<file path="src/rtl/mux_sel_arbiter.sv">
// rtl/mux_sel_arbiter.sv - two-source burst-limited arbiter driving a 2:1 mux select
module mux_sel_arbiter #(
  parameter int MAX_BURST = 4
) (
  input  logic       clk,
  input  logic       rst,
  input  logic       req_0,
  input  logic       req_1,
  output logic       sel,
  output logic       gnt_0,
  output logic       gnt_1,
  output logic       busy,
  output logic [3:0] burst_cnt
);

  typedef enum logic [1:0] {
    IDLE   = 2'd0,
    GRANT0 = 2'd1,
    GRANT1 = 2'd2
  } state_t;

  // Count value at which the current owner has used its full burst allowance.
  localparam logic [3:0] BURST_LAST = 4'(MAX_BURST - 1);

  state_t state;
  logic   last;   // most recently granted source; breaks ties in IDLE

  // Arbitration FSM; every output is a register so nothing depends combinationally on req_*.
  always_ff @(posedge clk) begin
    if (rst) begin
      state     <= IDLE;
      last      <= 1'b1;
      sel       <= 1'b0;
      gnt_0     <= 1'b0;
      gnt_1     <= 1'b0;
      busy      <= 1'b0;
      burst_cnt <= 4'd0;
    end else begin
      case (state)
        IDLE: begin
          // Source 0 wins a tie only when source 1 was served last.
          if (req_0 && (!req_1 || last)) begin
            state     <= GRANT0;
            last      <= 1'b0;
            sel       <= 1'b0;
            gnt_0     <= 1'b1;
            gnt_1     <= 1'b0;
            busy      <= 1'b1;
            burst_cnt <= 4'd0;
          end else if (req_1) begin
            state     <= GRANT1;
            last      <= 1'b1;
            sel       <= 1'b1;
            gnt_0     <= 1'b0;
            gnt_1     <= 1'b1;
            busy      <= 1'b1;
            burst_cnt <= 4'd0;
          end else begin
            burst_cnt <= 4'd0;
          end
        end

        GRANT0: begin
          if ((!req_0 || (burst_cnt == BURST_LAST)) && req_1) begin
            // Owner released or exhausted its burst with the other side waiting: hand over directly.
            state     <= GRANT1;
            last      <= 1'b1;
            sel       <= 1'b1;
            gnt_0     <= 1'b0;
            gnt_1     <= 1'b1;
            busy      <= 1'b1;
            burst_cnt <= 4'd0;
          end else if (!req_0) begin
            // Released with nobody waiting; sel keeps its value while idle.
            state     <= IDLE;
            gnt_0     <= 1'b0;
            gnt_1     <= 1'b0;
            busy      <= 1'b0;
            burst_cnt <= 4'd0;
          end else if (burst_cnt == BURST_LAST) begin
            burst_cnt <= 4'd0;
          end else begin
            burst_cnt <= burst_cnt + 4'd1;
          end
        end

        GRANT1: begin
          if ((!req_1 || (burst_cnt == BURST_LAST)) && req_0) begin
            state     <= GRANT0;
            last      <= 1'b0;
            sel       <= 1'b0;
            gnt_0     <= 1'b1;
            gnt_1     <= 1'b0;
            busy      <= 1'b1;
            burst_cnt <= 4'd0;
          end else if (!req_1) begin
            state     <= IDLE;
            gnt_0     <= 1'b0;
            gnt_1     <= 1'b0;
            busy      <= 1'b0;
            burst_cnt <= 4'd0;
          end else if (burst_cnt == BURST_LAST) begin
            burst_cnt <= 4'd0;
          end else begin
            burst_cnt <= burst_cnt + 4'd1;
          end
        end

        default: begin
          state     <= IDLE;
          gnt_0     <= 1'b0;
          gnt_1     <= 1'b0;
          busy      <= 1'b0;
          burst_cnt <= 4'd0;
        end
      endcase
    end
  end

endmodule

</file>
<file path="config.mk">
export PLATFORM = asap7
export DESIGN_NAME = mux_sel_arbiter
export DESIGN_NICKNAME = d
export VERILOG_FILES = /design/src/rtl/mux_sel_arbiter.sv
export SDC_FILE = /design/constraint.sdc
export NUM_CORES = 1
export LEC_CHECK = 0
export ABC_AREA = 1
export BUFFER_PORTS_ARGS = -buffer_cell BUFx2_ASAP7_75t_R
export CAP_MARGIN = 0
export CORE_MARGIN = 1
export CORE_UTILIZATION = 35
export CORNER = TC
export DETAILED_ROUTE_END_ITERATION = 16
export PLACE_DENSITY = 0.55
export SLEW_MARGIN = 15
export SYNTH_ARGS = -nofsm -noshare
export SYNTH_HDL_FRONTEND = slang
export SYNTH_SLANG_ARGS = --single-unit
</file>
<file path="constraint.sdc">
# times in ps, capacitances in fF
create_clock -name clk -period 296 [get_ports clk]
set_input_delay 14.8 -clock clk [delete_from_list [all_inputs] [get_ports clk]]
set_output_delay 14.8 -clock clk [all_outputs]
set_load 10 [all_outputs]
</file>
Yosys cells after proc, flatten, opt, wreduce, memory -nomap -nowiden --
Index checks and enable logic that the tools add are counted.
Word-level totals: register bits after elaboration 11, logic and storage cells 58
Cells by class: add/subtract/negate cells 1, eq/ne operators 8, multiplexer cells 30, reduce and logical (&&, ||, !) cells 12
Operators by type and width (number):
- $mux 4 | 5
- $mux 1 | 13
- $mux 2 | 6
- $pmux 1 s3 | 4
- $ne 3x3->1 const B | 3
- $pmux 4 s2 | 1
- $pmux 2 s3 | 1
- $add 4x1->4 const B | 1
- $eq 4x2->1 const B | 1
- $ne 2x2->1 const B | 2
- $reduce_and 4->1 | 1
- $logic_and 1x1->1 | 3
- $logic_or 1x1->1 | 3
- $reduce_and 3->1 | 1
- $reduce_bool 3->1 | 1
- $eq 2x1->1 const B | 1
- $eq 2x2->1 const B | 1
- $logic_not 1->1 | 2
- $logic_not 2->1 | 1

Depth between registers and ports, before layout --
Gate-level depths: netlist of the first run.
depth after elaboration 5, gate-level depth with buffers 8

Worst setup path after synthesis of the first run --
Ideal clock, no wire load.
kind register to register, from register state[1], to register sel, arrival 212.7 ps, path slack 62.6 ps, stages on the path, launching flop included 9, path buffers 0, clock period less this slack 233.4 ps, path through DFFHQNx1 INVx3 NOR2x2 OAI21x1 INVx3 NOR2x2 NAND2x2 NAND2x1 AOI21x1
On the way: longest elaborated chain between the ends 3, elaborated cells between the ends (all ways) 9
RTL lines:
- start: declaration | line 25 | state_t state;
- start signal: assignment | line 31 | state <= IDLE;
- start signal: assignment | line 43 | state <= GRANT0;
- start signal: assignment | line 51 | state <= GRANT1;
- $eq 2x2->1, or another cell as far along | line 39 | case (state)
- $ne 2x2->1 (no source line), or another cell as far along
- $reduce_and 4->1 (no source line)
- end signal: assignment | line 33 | sel <= 1'b0;
- end signal: assignment | line 45 | sel <= 1'b0;
- end signal: assignment | line 53 | sel <= 1'b1;
- end: declaration | line 9 | output logic sel,
Parallel ways exist; a longest one is shown, timed or not. A chain may end at the register's enable or synchronous reset.

Worst setup path in the final report of the first run --
from register burst_cnt[0], to register last
On the way: longest elaborated chain between the ends 5, elaborated cells between the ends (all ways) 8
RTL lines:
- start: declaration | line 13 | output logic [3:0] burst_cnt
- start signal: assignment | line 83 | burst_cnt <= burst_cnt + 4'd1;
- start signal: assignment | line 105 | burst_cnt <= burst_cnt + 4'd1;
- $eq 4x2->1 * | line 64, 88
- $logic_or 1x1->1 (on tied branches) | line 88, 64
- $logic_and 1x1->1 (on tied branches) | line 88, 64
- $ne 2x2->1 (no source line)
- $reduce_and 4->1 (no source line) *
- end signal: assignment | line 52 | last <= 1'b1;
- end signal: assignment | line 67 | last <= 1'b1;
- end signal: assignment | line 90 | last <= 1'b0;
- end: declaration | line 26 | logic last;
Mark *: on every way between the ends. The rest lies on a longest branch, timed or not.

==> reports/qor.yml, run 1 <==
run_status:
  outcome: "finished clean"
placement:
  placed_cells: 115
  gp_congestion: 0.460
  dpl.hpwl_um: 114
  pre_cts_ws_ps: 70.6
  port_buffers: 11
finish:
  multi_input_area_um2: 4.96
  nets: 89
  synthToLayoutAreaGrowth_pct: 24.4
  layout_commonest_cell: "BUFx2"
  final_cell_mix: "BUFx2, INVx1, DFFHQNx1, AOI21x1"
  diodes: 0
  drive_above_1_share_pct: 40.5
  fin_cells: 120
  final.fill_count: 138
  seqCellArea_um2: 2.62
die:
  core.rowCount: 18
  initial_utilization_pct: 36.1
  die_width_um: 6.96
  die_y_um: 6.96
  dieArea_um2: 48.5
  coreArea_um2: 23.9
  ioPinCount: 12
logic_synthesis:
  synth_area_leaders: "DFFHQNx1, AOI21x1, NOR2x2"
  syn_area_per_cell_um2: 0.125
  yosysWarnings: 1
  synth_area_um2: 8.62
  yosysSeqAreaShare_pct: 30.5
  netlist_instances: 69
  netlist.area_leader.share_pct: 30.5
  synthDistinctLibCells: 26
  synthesis.nets: 73
  synth-seq-cells: 9
  yosysTopAreaCell: "DFFHQNx1"
timing:
  fin_ws_ps: 72.1
  rsz0062_at_grt: "no"
  worst_slew_pin_slew_ps: 64.6
  finClkSkew_ps: 2.31
  slew_headroom_pct: 79.8
  whs_ps: 11.3
  finalHoldViolCount: 0
  setup_viol: 0
  fin_tns_setup_ps: 0
  finalCriticalPeriod_ps: 224
  final-max-slew-violation-count: 0
  fmax_ghz: 4.47
  fin_crit_sh_pct: 75.6
detailed_routing:
  firstDrtPassIters: 2
  post-route-drc-count: 0
  drt_iter0_drc: 19
  routed_wl_um: 133
  dr_total_vias: 589
  ant_nets: 0
  vias_per_cell: 4.91
  detail_route.wl_per_cell_um: 1.11
critical_path:
  critical_path_class: "flip-flop to flip-flop"
  cp-start-kind: "flip-flop"
  end_kind: "flip-flop"
  rr_worst_depth: 7
  r2r-start: "burst_cnt[0]"
  critPathArrivalTime_ps: 251
  regToRegEndpoint: "last"
  cp.required_ps: 323
  path_max_fanout: 4
  r2r_slack_ps: 72
power_and_ir_drop:
  p_leak_nw: 8.44
  p_per_area_nw_per_um2: 13500
  vdd_drop_max_mv: 2.97
clock_network:
  cts_resized: 0
  postCtsSetupBuffers: 0
  numCtsBuffers: 3
  clkSinkCount: 9
  root_buffer: "BUFx2"
  clk_latency_ps: 39
  cts_tree: "built"
  holdBufCountCts: 1
  h-tree-depth: 1
  clockBufferDepth: 2
  path_clk_slew_ps: 20
grt:
  grt_overflow: 0
  grt_pass1_wl_um: 233
  grt_max_degree: 8
  track_usage_pct: 3.77
  grt_pass1_vias: 589
min_path:
  hp-start: "rst"
  worst_hold_path_type: "input port to flip-flop"
  worstHoldEndpoint: "state[1]"
  worstHoldPathCells: 3
job:
  cap_violations: 0
==> area by class of cell <==
class / count / area share, %
sequential: 9 / 24.5
tap: 36 / 9.80
inverter: 17 / 8.57
clock buffer: 4 / 2.72
timing repair buffer: 12 / 8.16
multi-input combinational: 42 / 46.3
==> state kept, by name, summed over array words and instances, names as in the netlist <==
register and cells:
burst_cnt 4, busy 1, gnt_0 1, last 1, sel 1, state 1
==> cells by family after synthesis <==
kind of cell	synth area share, %
compound gates	24.0
xor+xnor	1.86
buf+inv	12.0
flops	30.5
simple gates	31.6
==> through the flow <==
stage	power (mW)	area, µm²	utilization, %
after global routing	0.149	10.7	44.9
after floorplan	0.111	8.62	-
after CTS	0.145	10.7	44.9
after detailed placement	0.119	10.4	43.3
final	0.144	10.7	44.9
after global placement	0.119	10.4	43.3
==> critical path, cell delays in order, from the launching register on <==
cell and delay, ps:
DFFHQNx1 71, NOR2x2 27, AOI21x1 28, OAI21x1 19
AND2x4 25, NAND2x2 16, AOI21x1 12, NAND2x1 12
==> routing by layer <==
| layer | vias to the layer above | wire, µm | part of all wire [%] | global-route usage (%) |
|---|---|---|---|---|
| M2 | 309 | 57 | 43 | 8.01 |
| M5 | 0 | 4 | 3.0 | 1.65 |
| M1 | 249 | - | - | - |
| M4 | 9 | 8 | 6.0 | 1.87 |
| M3 | 22 | 63 | 47 | 7.05 |
| M6 | 0 | 0 | 0 | 0 |
| M7 | - | 0 | 0 | 0 |
==> power by group <==
part / leakage [nW] / total, mW / internal, mW / switching, mW
clock network: 0.273 / 0.0271 / 0.0137 / 0.0135
registers: 2.01 / 0.0495 / 0.0446 / 0.00493
logic: 6.16 / 0.0678 / 0.0230 / 0.0447
total: 8.44 / 0.144 / 0.0812 / 0.0631
==> worst max path at each step <==
stage	startpoint	endpoint	slack, ps	cells past startpoint
after floorplan	state[1]	sel	63	8
after global placement	gnt_0	sel	72	8
after detailed placement	burst_cnt[0]	sel	71	7
after CTS	burst_cnt[0]	sel	73	7
after global routing	burst_cnt[0]	sel	60	7
final	burst_cnt[0]	last	72	7
==> synthesized netlist by cell type <==
library cell	instances
INVx1	11
DFFHQNx1	9
AOI21x1	7
NAND2x1	5
NOR2x2	5
INVx3	4
AND2x4	3
AND3x1	3
OAI21x1	3
AO21x1	2
NOR2x1	2
AND2x2	1
AND4x1	1
AO22x1	1
AOI221x1	1
AOI22x1	1
BUFx5	1
INVx2	1
INVx4	1
NAND2x2	1
NAND3x1	1
OA21x2	1
OAI22x1	1
OR3x1	1
OR4x1	1
XOR2x2	1
No activity file was read; power rests on OpenSTA's default activity.
==> run 2: changes to the inputs <==
Settings changed: ABC_AREA 1 to 0, PLACE_DENSITY 0.55 to 0.57.
Clock period 296 ps to 180 ps, I/O delays scaled along.
==> run 2 against run 1 <==
  * The run now ends with setup timing unresolved
  * Die area grew 1.3%
  * Worst hold slack better by 3.2 ps
  * Critical path type unchanged
  * Clock power up 60%
  * Non-clock buffer count grew 28
  * Utilization increased by 13 points
  * Highest routed layer unchanged
  * Combinational power rose by 120%
  * Sequential share of layout area decreased by 5.6 points
  * Synthesized cell count is 5.8% higher
  * Sequential power is 60% higher
  * Cell area up 30%
  * Fmax is 1.7% higher
==> reports/qor.yml, run 2 <==
detailed_routing:
  vias_per_cell: 5.15
  ant_nets: 0
  post-route-drc-count: 0
  firstDrtPassIters: 2
  dr_total_vias: 768
  drt_iter0_drc: 14
  detail_route.wl_per_cell_um: 1.17
  routed_wl_um: 174
clock_network:
  cts_tree: "built"
  clk_latency_ps: 39
  numCtsBuffers: 3
  clockBufferDepth: 2
  clkSinkCount: 9
  path_clk_slew_ps: 18
  h-tree-depth: 1
  root_buffer: "BUFx2"
placement:
  dpl.hpwl_um: 142
  place_area_um2: 12.5
  port_buffers: 11
  gp_congestion: 0.471
  placed_cells: 140
logic_synthesis:
  netlist_instances: 73
  yosysSeqAreaShare_pct: 29.9
  yosysMostFrequentCell: "INVx1"
  ys_top_cells_by_count: "INVx1, DFFHQNx1, OA211x2, AO21x1, AND3x1"
  synthSimpleGateAreaFrac_pct: 19.9
  synth_area_leaders: "DFFHQNx1, OA211x2, AO21x1"
  netlist.area_leader.share_pct: 29.9
  synth_ff_type: "DFFHQNx1"
  synth_area_um2: 8.78
  syn_area_per_cell_um2: 0.120
  synth_comb_area_leader: "compound AO/OA/AOI/OAI gates"
  synth-seq-cells: 9
  yosys.area_share.adder_pct: 1.50
  yosysTopAreaCell: "DFFHQNx1"
  yosysWarnings: 1
  synth_xor_area_share_pct: 5.48
  synth_compound_area_share_pct: 32.1
  synthDistinctLibCells: 26
  synthesis.nets: 77
  synth-async-reset-ratio_pct: 0
run_status:
  outcome: "finished, violations left"
  violations: "setup timing"
timing:
  fin_tns_setup_ps: -295
  fin_ws_ps: -40.2
  worst_slew_pin_slew_ps: 54.5
  slew_headroom_pct: 83.0
  finalCriticalPeriod_ps: 220
  setup_viol: 9
  finClkSkew_ps: 1.97
  finalHoldViolCount: 0
  final-max-slew-violation-count: 0
  rsz0062_at_grt: "yes"
  fin_crit_sh_pct: 122
  fmax_ghz: 4.54
die:
  die_width_um: 7.01
  initial_utilization_pct: 36.4
  ioPinCount: 12
  dieArea_um2: 49.1
  die_y_um: 7.01
  coreArea_um2: 24.1
  core.rowCount: 18
job:
  cap_violations: 0
finish:
  nets: 118
  synthToLayoutAreaGrowth_pct: 58.5
  final_area_um2: 13.9
  final_cell_mix: "BUFx3, BUFx2, INVx1, DFFHQNx1, OA211x2"
  largest_reg_flops: 4
  largest-register: "burst_cnt"
  diodes: 0
  fin_cells: 149
  drive_above_1_share_pct: 63.7
  layout_commonest_cell: "BUFx3"
critical_path:
  regToRegEndpoint: "state[1]"
  cp-start-kind: "flip-flop"
  critPathArrivalTime_ps: 255
  critical_path_class: "flip-flop to flip-flop"
  end_kind: "flip-flop"
  cp.required_ps: 214
  r2r_slack_ps: -40
  rr_worst_depth: 5
  path_max_fanout: 5
  r2r-start: "gnt_0"
power_and_ir_drop:
  power_mw: 0.274
  combPwrFrac_pct: 55.3
  p_seq_share_pct: 28.9
  p_per_area_nw_per_um2: 19700
  netSwitchingFraction_pct: 35.9
  switchingPower_mw: 0.0983
  p_int_mw: 0.175
  vdd_drop_max_mv: 6.98
  p_leak_nw: 14.7
  power_frac_clock_pct: 15.9
grt:
  grt_pass1_wl_um: 303
  grt_overflow: 0
  grt_max_degree: 8
  track_usage_pct: 4.97
  grt_pass1_vias: 774
min_path:
  worstHoldEndpoint: "burst_cnt[3]"
  worst_hold_path_type: "input port to flip-flop"
  worstHoldPathCells: 4
  hp-start: "rst"
run 2: cell count changes after synthesis, moves of 3 or more:
cell and delta:
OA211x2 +7, AO21x1 +4, AOI21x1 -4, INVx3 -4, AND2x4 -3, NOR2x2 -4
run 2: per-layer routing:
metal,global-route usage [%],routed length (µm)
M2,10.2,71
M6,0,0
M3,9.25,83
M7,0,0
M4,2.44,12
M5,2.67,7
run 2: area by class of cell:
cell class | instances | area [µm²]
Tap cell | 36 | 1.05
Sequential cell | 9 | 2.62
Multi-Input combinational cell | 48 | 5.42
Timing Repair Buffer | 40 | 3.91
Inverter | 12 | 0.612
Fill cell | 141 | 10.2
Clock buffer | 4 | 0.292
run 2: worst max-delay path by stage:
stage / from / end / slack (ps) / cells past startpoint
finish: gnt_0 / state[1] / -40 / 5
global route: gnt_0 / busy / -44 / 5
CTS: gnt_0 / state[1] / -41 / 5
detailed placement: burst_cnt[1] / sel / -43 / 5
global placement: burst_cnt[0] / sel / -44 / 5
floorplan: burst_cnt[0] / last / -56 / 6
run 2: worst max-delay path, cell delays in order (launching register included):
cell      delay (ps)
DFFHQNx1          71
BUFx3             30
OR3x1             30
AO21x2            33
AND2x4            22
OA211x2           30
run 2: power groups by stage:
| stage | sequential, mW | combinational [mW] | clock, mW |
|---|---|---|---|
| final | 0.0790 | 0.151 | 0.0434 |
| after global routing | 0.0796 | 0.157 | 0.0461 |
| after CTS | 0.0791 | 0.143 | 0.0438 |
| after detailed placement | 0.0813 | 0.134 | 0 |
| after global placement | 0.0812 | 0.134 | 0 |
| after floorplan | 0.0818 | 0.0925 | 0 |
run 2: kinds of logic after synthesis:
family,count (synthesis)
compound gates,25
simple gates,19
buf+inv,16
flops,9
xor+xnor,3
fa+ha+maj,1
run 2: metrics by stage:
stage	setup WS (ps)	hold WS [ps]	util (%)
after floorplan	-55.6	19.2	-
after global placement	-44.0	43.4	51.6
after detailed placement	-43.3	43.1	51.6
after CTS	-40.6	14.7	55.4
after global routing	-44.5	15.7	57.6
final	-40.2	14.5	57.6
run 2: repair_timing:
action | in CTS | in global routing
pin swaps | 11 | 2
setup buffers | 2 | 3
setup endpoints to repair | 13 | 15
hold buffers | 1 | 0
resized for setup | 11 | 11
hold endpoints to repair | 1 | 0
